File: config.mk
export PLATFORM = asap7
export DESIGN_NAME = aurora_link_supervisor
export DESIGN_NICKNAME = d
export VERILOG_FILES = /design/src/rtl/aurora_link_supervisor.sv
export SDC_FILE = /design/constraint.sdc
export NUM_CORES = 1
export LEC_CHECK = 0
export BUFFER_PORTS_ARGS = -buffer_cell BUFx2_ASAP7_75t_R
export CAP_MARGIN = 20
export CORE_ASPECT_RATIO = 0.8
export CORE_MARGIN = 3
export CORE_UTILIZATION = 55
export CORNER = TC
export CTS_CLUSTER_SIZE = 16
export DETAILED_ROUTE_END_ITERATION = 12
export GPL_ROUTABILITY_DRIVEN = 0
export PLACE_DENSITY = 0.89
export SYNTH_ARGS = -nofsm -noshare
export SYNTH_HDL_FRONTEND = slang
export SYNTH_SLANG_ARGS = --single-unit
File: constraint.sdc
# times in ps, capacitances in fF
create_clock -name clk -period 410 [get_ports clk]
set_input_delay 41 -clock clk [delete_from_list [all_inputs] [get_ports clk]]
set_output_delay 41 -clock clk [all_outputs]
set_load 1 [all_outputs]
File: src/rtl/aurora_link_supervisor.sv
// Closed-loop Aurora reset sequencer: drives PMA init / reset_pb, qualifies link-up,
// and retrains on loss or timeout, escalating from reset_pb-only retries to full PMA init.

module aurora_link_supervisor #(
    parameter int unsigned PmaInitCycles     = 75_000_000,
    parameter int unsigned ResetPbCycles     = 25_000_000,
    parameter int unsigned LinkTimeoutCycles = 100_000_000,
    parameter int unsigned StableCycles      = 50_000_000,
    parameter int unsigned MaxSoftRetries    = 3,
    parameter int unsigned CntWidth          = 32
) (
    input  logic       clk,
    input  logic       rst_n,
    input  logic       aurora_gt_pll_lock,
    input  logic       aurora_channel_up,
    input  logic       aurora_lane_up,
    input  logic       relink_req,
    output logic       aurora_pma_init,
    output logic       aurora_reset_pb,
    output logic       peri_reset,
    output logic       link_ok,
    output logic [7:0] retry_count,
    output logic [2:0] link_state
);

    typedef enum logic [2:0] {
        PMA_INIT = 3'd0,
        PB_HOLD  = 3'd1,
        WAIT_UP  = 3'd2,
        QUALIFY  = 3'd3,
        LINK_UP  = 3'd4
    } state_t;

    // Terminal timer values: a state lasting N cycles exits when the timer shows N-1.
    localparam logic [CntWidth-1:0] PmaLast     = CntWidth'(PmaInitCycles - 1);
    localparam logic [CntWidth-1:0] PbLast      = CntWidth'(ResetPbCycles - 1);
    localparam logic [CntWidth-1:0] TimeoutLast = CntWidth'(LinkTimeoutCycles - 1);
    localparam logic [CntWidth-1:0] StableLast  = CntWidth'(StableCycles - 1);
    localparam logic [7:0]          SoftMax     = 8'(MaxSoftRetries);

    logic [2:0] sync1_q;
    logic [2:0] sync2_q;
    logic       stable_s;

    state_t              state_q;
    state_t              state_d;
    logic [CntWidth-1:0] timer_q;
    logic [7:0]          soft_q;
    logic                do_retry;
    logic                retry_evt;
    logic                soft_inc;
    logic                soft_clr;
    logic                timer_clr;

    always_ff @(posedge clk or negedge rst_n) begin
        if (!rst_n) begin
            sync1_q <= 3'b000;
            sync2_q <= 3'b000;
        end else begin
            sync1_q <= {aurora_gt_pll_lock, aurora_channel_up, aurora_lane_up};
            sync2_q <= sync1_q;
        end
    end

    assign stable_s = &sync2_q;

    always_comb begin
        state_d   = state_q;
        do_retry  = 1'b0;
        retry_evt = 1'b0;
        soft_inc  = 1'b0;
        soft_clr  = 1'b0;
        if (relink_req) begin
            state_d   = PMA_INIT;
            retry_evt = 1'b1;
        end else begin
            case (state_q)
                PMA_INIT: begin
                    if (timer_q == PmaLast) begin
                        state_d  = PB_HOLD;
                        soft_clr = 1'b1;
                    end
                end
                PB_HOLD: begin
                    if (timer_q == PbLast) state_d = WAIT_UP;
                end
                WAIT_UP: begin
                    // Stable beats a coincident timeout.
                    if (stable_s) state_d = QUALIFY;
                    else if (timer_q == TimeoutLast) do_retry = 1'b1;
                end
                QUALIFY: begin
                    // A drop beats a coincident qualify expiry.
                    if (!stable_s) begin
                        state_d = WAIT_UP;
                    end else if (timer_q == StableLast) begin
                        state_d  = LINK_UP;
                        soft_clr = 1'b1;
                    end
                end
                LINK_UP: begin
                    if (!stable_s) do_retry = 1'b1;
                end
                default: state_d = PMA_INIT;
            endcase
            if (do_retry) begin
                retry_evt = 1'b1;
                if (soft_q < SoftMax) begin
                    soft_inc = 1'b1;
                    state_d  = PB_HOLD;
                end else begin
                    state_d = PMA_INIT;
                end
            end
        end
    end

    // relink_req inside PMA_INIT keeps the state but must still restart the timer.
    assign timer_clr = (state_d != state_q) || relink_req;

    always_ff @(posedge clk or negedge rst_n) begin
        if (!rst_n) begin
            state_q         <= PMA_INIT;
            timer_q         <= '0;
            soft_q          <= 8'd0;
            retry_count     <= 8'd0;
            aurora_pma_init <= 1'b1;
            aurora_reset_pb <= 1'b1;
            peri_reset      <= 1'b1;
            link_ok         <= 1'b0;
        end else begin
            state_q <= state_d;
            if (timer_clr) timer_q <= '0;
            else if (timer_q != '1) timer_q <= timer_q + 1'b1;
            if (soft_clr) soft_q <= 8'd0;
            else if (soft_inc) soft_q <= soft_q + 8'd1;
            if (retry_evt && retry_count != 8'hFF) retry_count <= retry_count + 8'd1;
            aurora_pma_init <= (state_d == PMA_INIT);
            aurora_reset_pb <= (state_d == PMA_INIT) || (state_d == PB_HOLD);
            peri_reset      <= (state_d != LINK_UP);
            link_ok         <= (state_d == LINK_UP);
        end
    end

    assign link_state = state_q;

endmodule
==> summary.txt, run 1 <==
Outcome
  – Status: finished, final reports clean

Cells and area
  – Layout Cells excl Fill: 487
  – Nets: 429
  – Most frequent cells in the layout: DFFASRHQNx1, TIEHIx1, BUFx2
  – FF+latch area: 22.7 um^2
  – Share of layout cells above drive strength 1: 30.4%
  – Syn-to-layout area delta: 18.0%
  – Design area: 56.9 um^2
  – Fillers: 417
  – Diodes inserted: 0
  – Multi-input logic area: 22.4 um^2

Clocking
  – Clock Tree Buf Depth: 2
  – CTS Buf Count: 9
  – Clk slew on worst S/H paths: 32 ps
  – CTS tree: built
  – CTS Root Cell: BUFx2
  – Worst skew pair latency: 63 ps
  – Post-CTS Setup Bufs: 0
  – CTS sink count: 60
  – Number of H-tree levels: 3

Yosys
  – Average size of a mapped cell: 0.154 um^2
  – Synth warn: 1
  – Ys async rst share: 100%
  – FF+latch count, synth: 60
  – Top FF cell, synth: DFFASRHQNx1
  – Synth area leaders: DFFASRHQNx1, AND4x1, AND3x1
  – Synth unique cells: 35
  – Share of the synthesized area in the top cell type: 47.1%
  – Synth Instances: 314
  – Register area share after synthesis: 47.1%
  – Area leader, netlist: DFFASRHQNx1
  – Post-Syn Area: 48.2 um^2

STA
  – Max Clock Freq: 2500 MHz
  – Max_slew headroom: 42.4%
  – Worst-margin pin slew: 184 ps
  – Final Skew: 6.07 ps
  – Min Clock Period, post-route: 400 ps
  – RSZ-0062 raised after global routing: false
  – Final setup TNS: 0 ps
  – Final Setup Violations: 0
  – Slew Viols, Final: 0
  – Hold slack: 6.47 ps
  – Final Hold Vio Count: 0
  – Tcrit/Tclk final: 97.5%

Floorplan
  – I/O Pins: 21
  – Row count: 30
  – Initial core utilization: 57.2%
  – Die Area: 237 um^2
  – Total core area: 84.4 um^2
  – Die W: 16.5 um
  – Die Y: 14.4 um

Setup path
  – Crit Path Max Fanout: 7
  – Data required, critical path: 455 ps
  – Slowest-stage cell, CP: OR5x2
  – R2R setup slack: 10 ps
  – Sum of buffers and inverters on the critical path: 1
  – Most used cell, CP: OR4x2
  – Crit path DAT: 444 ps
  – Kind of cell adding the most delay to the critical path: simple AND/OR/NAND/NOR gates
  – Critical Path Sink Type: flip-flop
  – Critical path cell sequence: OR5x1, OR4x2, BUFx3, OR4x2, OR5x2, AOI21x1, AND3x2
  – CP max stage delay: 70 ps
  – Startpoint Class: flip-flop
  – CP Class: flip-flop to flip-flop

Drt
  – Final antenna-violating net count: 0
  – Avg WL per Cell: 1.91 um
  – Vias per cell: 7.00
  – Drt drc: 0
  – Initial drt markers: 67
  – Total wire length after detailed routing: 931 um
  – Drt pass-1 iters: 4
  – Routed via count: 3,410

Pwr
  – VDD IR max: 2070 uV
  – LEAKAGE: 42.6 nW
  – Pwr Density: 5530 nW/um^2

Placed design
  – IO Port Bufs: 20
  – Post-DP HPWL: 718 um
  – Placed Area: 54.9 um^2
  – Post-Place Cells: 465

Global routing
  – Vias in the first global route: 3,132
  – Maximum number of pins on one net before global-route repair: 42
  – First-pass GRT wire length: 1.51 mm
  – GRT overflow: 0
  – Overall Global Routing Usage: 4.81%

Min path
  – Type of the most critical hold path: primary input to flip-flop

Run
  – Maxcap violations: 0
power breakdown:
part           internal (mW)  switching, mW  leakage (nW)
combinational         0.0282         0.0289          31.4
sequential             0.132         0.0120          9.52
clock                 0.0514         0.0628          1.65
worst min-delay path, delay by kind of cell:
| family | cells | cell delay (ps) |
|---|---|---|
| buf+inv | 2 | 37 |
| compound gates | 1 | 10 |
layer usage:
layer  global-route usage (%)  up-vias  routed length, um
M1                          -     1261                  -
M2                       10.6     1879                320
M3                       9.97      235                484
M4                       1.23       33                100
M5                       1.43        2                 25
M6                          0        0                  0
M7                          0        -                  0
sequential cells by signal (all words and copies together) (netlist names), 2 cells and up:
signal       cells
timer_q         32
soft_q           8
link_state       2
sync2_q          3
sync1_q          3
retry_count      8
logic make-up after synthesis:
family | after synthesis | share of synthesized area (%)
simple gates | 148 | 31.3
other cells | 1 | 0.0907
xor+xnor | 19 | 6.50
buf+inv | 49 | 6.38
flops | 60 | 47.1
compound gates | 37 | 8.58
worst paths after layout:
check | start | to | cells past startpoint
max | timer_q[4] | timer_q[29] | 7
min | relink_req | link_state[0] | 3
max reg2reg | timer_q[4] | timer_q[29] | 7
min reg2reg | sync1_q[0] | sync2_q[0] | 1
max in group asynchronous | rst_n | sync1_q[2] | 2
min in group asynchronous | rst_n | soft_q[3] | 1
synthesized netlist by cell type (2+ instances only):
cell type,number
AND2x2,6
AND3x1,20
AND3x2,7
AND4x1,21
AND5x1,7
AO21x1,4
AOI21x1,7
BUFx12f,2
BUFx2,10
BUFx6f,2
DFFASRHQNx1,60
INVx1,35
NAND2x1,9
NAND3x1,3
NOR2x1,19
NOR3x1,3
NOR3x2,2
OA211x2,4
OA21x2,7
OAI21x1,13
OR2x2,7
OR3x1,16
OR3x2,3
OR4x1,8
OR4x2,8
OR5x1,5
OR5x2,3
XNOR2x1,5
XNOR2x2,7
XOR2x2,6
cell type report:
| type | instances | share of cell area (%) |
|---|---|---|
| Tie cell | 60 | 4.61 |
| Clock buffer | 12 | 2.13 |
| Clock inverter | 3 | 0.410 |
| Tap cell | 60 | 3.07 |
| Inverter | 35 | 2.69 |
| Multi-Input combinational cell | 204 | 39.4 |
| Timing Repair Buffer | 53 | 7.76 |
| Sequential cell | 60 | 40.0 |
through the flow:
step	setup slack [ps]	util, %	power (mW)
CTS	7.05	67.4	0.317
global placement	20.1	65.1	0.203
floorplan	0.180	-	0.185
global route	3.14	67.4	0.326
detailed placement	12.3	65.1	0.204
finish	10.3	67.4	0.315
repair_timing:
item | in CTS | in global routing
endpoints found under the setup margin | 0 | 13
hold buffers | 7 | 0
endpoints found under the hold margin | 4 | 0
gates resized for setup | 0 | 1
(Power assumes the default switching activity.)
==> inputs of run 2 (changes only) <==
--- a/config.mk
+++ b/config.mk
@@ -14,6 +14,7 @@
 export CTS_CLUSTER_SIZE = 16
 export DETAILED_ROUTE_END_ITERATION = 12
 export GPL_ROUTABILITY_DRIVEN = 0
+export GPL_TIMING_DRIVEN = 0
 export PLACE_DENSITY = 0.89
 export SYNTH_ARGS = -nofsm -noshare
 export SYNTH_HDL_FRONTEND = slang
==> constraint.sdc (replaced) <==
# times in ps, capacitances in fF
create_clock -name clk -period 410 [get_ports clk]
set_input_delay 20.5 -clock clk [delete_from_list [all_inputs] [get_ports clk]]
set_output_delay 20.5 -clock clk [all_outputs]
set_load 1 [all_outputs]
==> run 2 against run 1 <==
  * Wire length rose by 4.4%
  * Via count grew 2.6%
  * Cell count is 1.2% higher
  * Setup slack got worse by 7.2 ps
  * First-iteration DRC count rose by 31%
  * Critical path type unchanged
==> summary.txt, run 2 (synthesized netlist as in run 1, its figures left out) <==
Outcome
  – Status: finished, final reports clean

Setup path
  – Crit Path Max Fanout: 6 (-1)
  – CP Launch Point: timer_q[1]
  – Data required, critical path: 455 ps (about the same)
  – CP Class: flip-flop to flip-flop
  – Critical R2R Launch: timer_q[1]
  – Critical Path Sink Type: flip-flop
  – Crit path DAT: 452 ps (+7 ps)
  – Startpoint Class: flip-flop

Global routing
  – Vias in the first global route: 3,131 (-0.032%)
  – GRT overflow: 0 (unchanged)
  – Maximum number of pins on one net before global-route repair: 61 (+45%)
  – Overall Global Routing Usage: 4.97% (+0.16 points)
  – First-pass GRT wire length: 1.54 mm (+2.1%)

Cells and area
  – Nets: 436 (+1.6%)
  – Design area: 58.3 um^2 (+2.4%)
  – Max FFs per register: 32 (unchanged)
  – Most flop-heavy register: timer_q
  – Diodes inserted: 0 (unchanged)
  – Share of layout cells above drive strength 1: 32.3% (+1.9 points)
  – Layout Cells excl Fill: 493 (+1.2%)
  – Syn-to-layout area delta: 20.8%
  – Most frequent cells in the layout: DFFASRHQNx1, TIEHIx1, BUFx2
  – Largest registers: timer_q: 32 flops, retry_count: 8 flops, soft_q: 8 flops

Floorplan
  – I/O Pins: 21 (unchanged)
  – Die Y: 14.4 um (unchanged)
  – Die W: 16.5 um (unchanged)
  – Row count: 30 (unchanged)
  – Die Area: 237 um^2 (unchanged)
  – Initial core utilization: 57.2% (unchanged)
  – Total core area: 84.4 um^2 (unchanged)

STA
  – Max_slew headroom: 18.7% (-24 points)
  – Max Clock Freq: 2460 MHz (-1.8%)
  – Tcrit/Tclk final: 99.2% (+1.8 points)
  – Hold slack: 6.02 ps (-0.443 ps)
  – RSZ-0062 raised after global routing: true
  – Final Setup Violations: 0 (unchanged)
  – Final Hold Vio Count: 0 (unchanged)
  – Slew Viols, Final: 0 (unchanged)
  – Worst-margin pin slew: 260 ps (+76.1 ps)
  – Final Skew: 6.61 ps (+0.540 ps)
  – Min Clock Period, post-route: 407 ps (+7.18 ps)
  – Final setup TNS: 0 ps (unchanged)

Pwr
  – VDD IR max: 2290 uV (+11%)
  – LEAKAGE: 45.0 nW (+5.6%)
  – Part of the power in registers: 44.3% (-1.3 points)
  – Switch share: 31.8% (-1.2 points)
  – Clk pwr share: 35.9% (-0.4 points)
  – Logic pwr share: 19.8% (+1.7 points)
  – Pint: 0.217 mW (+2.8%)
  – Psw: 0.101 mW (-2.6%)
  – Pwr Density: 5460 nW/um^2 (-1.4%)

Drt
  – Drt drc: 0 (unchanged)
  – Routed via count: 3,498 (+2.6%)
  – DR WL M3: 483 um (-0.21%)
  – Vias per cell: 7.10 (+1.3%)
  – Total wire length after detailed routing: 972 um (+4.4%)
  – M4 WL post-DR: 133 um (+33%)
  – Initial drt markers: 88 (+31%)
  – WL M2: 327 um (+2.2%)
  – Max layer used: M6
  – Final antenna-violating net count: 0 (unchanged)
  – Avg WL per Cell: 1.97 um (+3.1%)
  – Drt pass-1 iters: 4 (unchanged)

Clocking
  – Clk slew on worst S/H paths: 29 ps (-3 ps)
  – Number of H-tree levels: 3 (unchanged)
  – CTS tree: built
  – CTS Buf Count: 9 (unchanged)
  – Clock Tree Buf Depth: 2 (unchanged)
  – Worst skew pair latency: 63 ps (about the same)
  – CTS Root Cell: BUFx2
  – CTS sink count: 60 (unchanged)

Placed design
  – Post-Place Cells: 453 (-2.6%)
  – IO Port Bufs: 20 (unchanged)
  – Post-DP HPWL: 693 um (-3.5%)
  – Placed Area: 54.0 um^2 (-1.6%)

Min path
  – Type of the most critical hold path: primary input to flip-flop
  – Hold_sp: aurora_channel_up

Run
  – Maxcap violations: 0 (unchanged)
==> run 2: path summary, 6_finish.rpt <==
kind | to | slack, ps | cells past startpoint
max | timer_q[21] | 3 | 10
min | sync1_q[1] | 6 | 4
max reg2reg | timer_q[21] | 3 | 10
min reg2reg | sync2_q[1] | 42 | 1
max in group asynchronous | aurora_pma_init | 299 | 1
min in group asynchronous | soft_q[2] | 7 | 1
==> run 2: worst max-delay path, cell delays in order (launching register included) <==
cell         delay (ps)
DFFASRHQNx1          74
OR5x1                59
OR4x2                51
OR5x1                54
BUFx6f               24
NOR3x2               15
BUFx12f              23
BUFx12f              17
OR3x2                19
XOR2x1               22
AND3x1               26
==> run 2: final cells by class <==
type | count | area [um^2]
Buffer | 13 | 1.62
Clock buffer | 13 | 1.36
Clock inverter | 1 | 0.0729
Fill cell | 406 | 26.2
Inverter | 35 | 1.53
Multi-Input combinational cell | 204 | 22.7
Sequential cell | 60 | 22.7
Tap cell | 60 | 1.75
Tie cell | 60 | 2.62
Timing Repair Buffer | 47 | 3.83
==> run 2: power by group through the flow <==
stage | Clock [mW] | Sequential, mW | Combinational [mW]
final | 0.114 | 0.141 | 0.0630
after global routing | 0.120 | 0.142 | 0.0669
after CTS | 0.115 | 0.141 | 0.0633
after detailed placement | 0 | 0.145 | 0.0602
after global placement | 0 | 0.144 | 0.0593
after floorplan | 0 | 0.144 | 0.0413
==> run 2: layer usage <==
layer,vias up,global-route usage (%)
M4,42,1.40
M3,287,9.76
M2,1900,11.4
M1,1267,-
M6,0,0
M5,2,1.51
M7,-,0
==> run 2: per-stage QoR <==
| stage | worst slack (ps) | util [%] | power (mW) |
|---|---|---|---|
| global placement | -23.8 | 64.0 | 0.204 |
| CTS | -5.43 | 68.2 | 0.319 |
| floorplan | 0.180 | - | 0.185 |
| global route | -5.08 | 69.0 | 0.329 |
| detailed placement | -25.1 | 64.0 | 0.205 |
| finish | 3.11 | 69.0 | 0.318 |
==> run 2: what timing repair did <==
item                                    CTS  global route
hold buffers                             11             0
setup buffers                             8             8
endpoints found under the setup margin   30            28
hold endpoints to repair                  5             0
resized for setup                        11             3
pin swaps                                 5             6
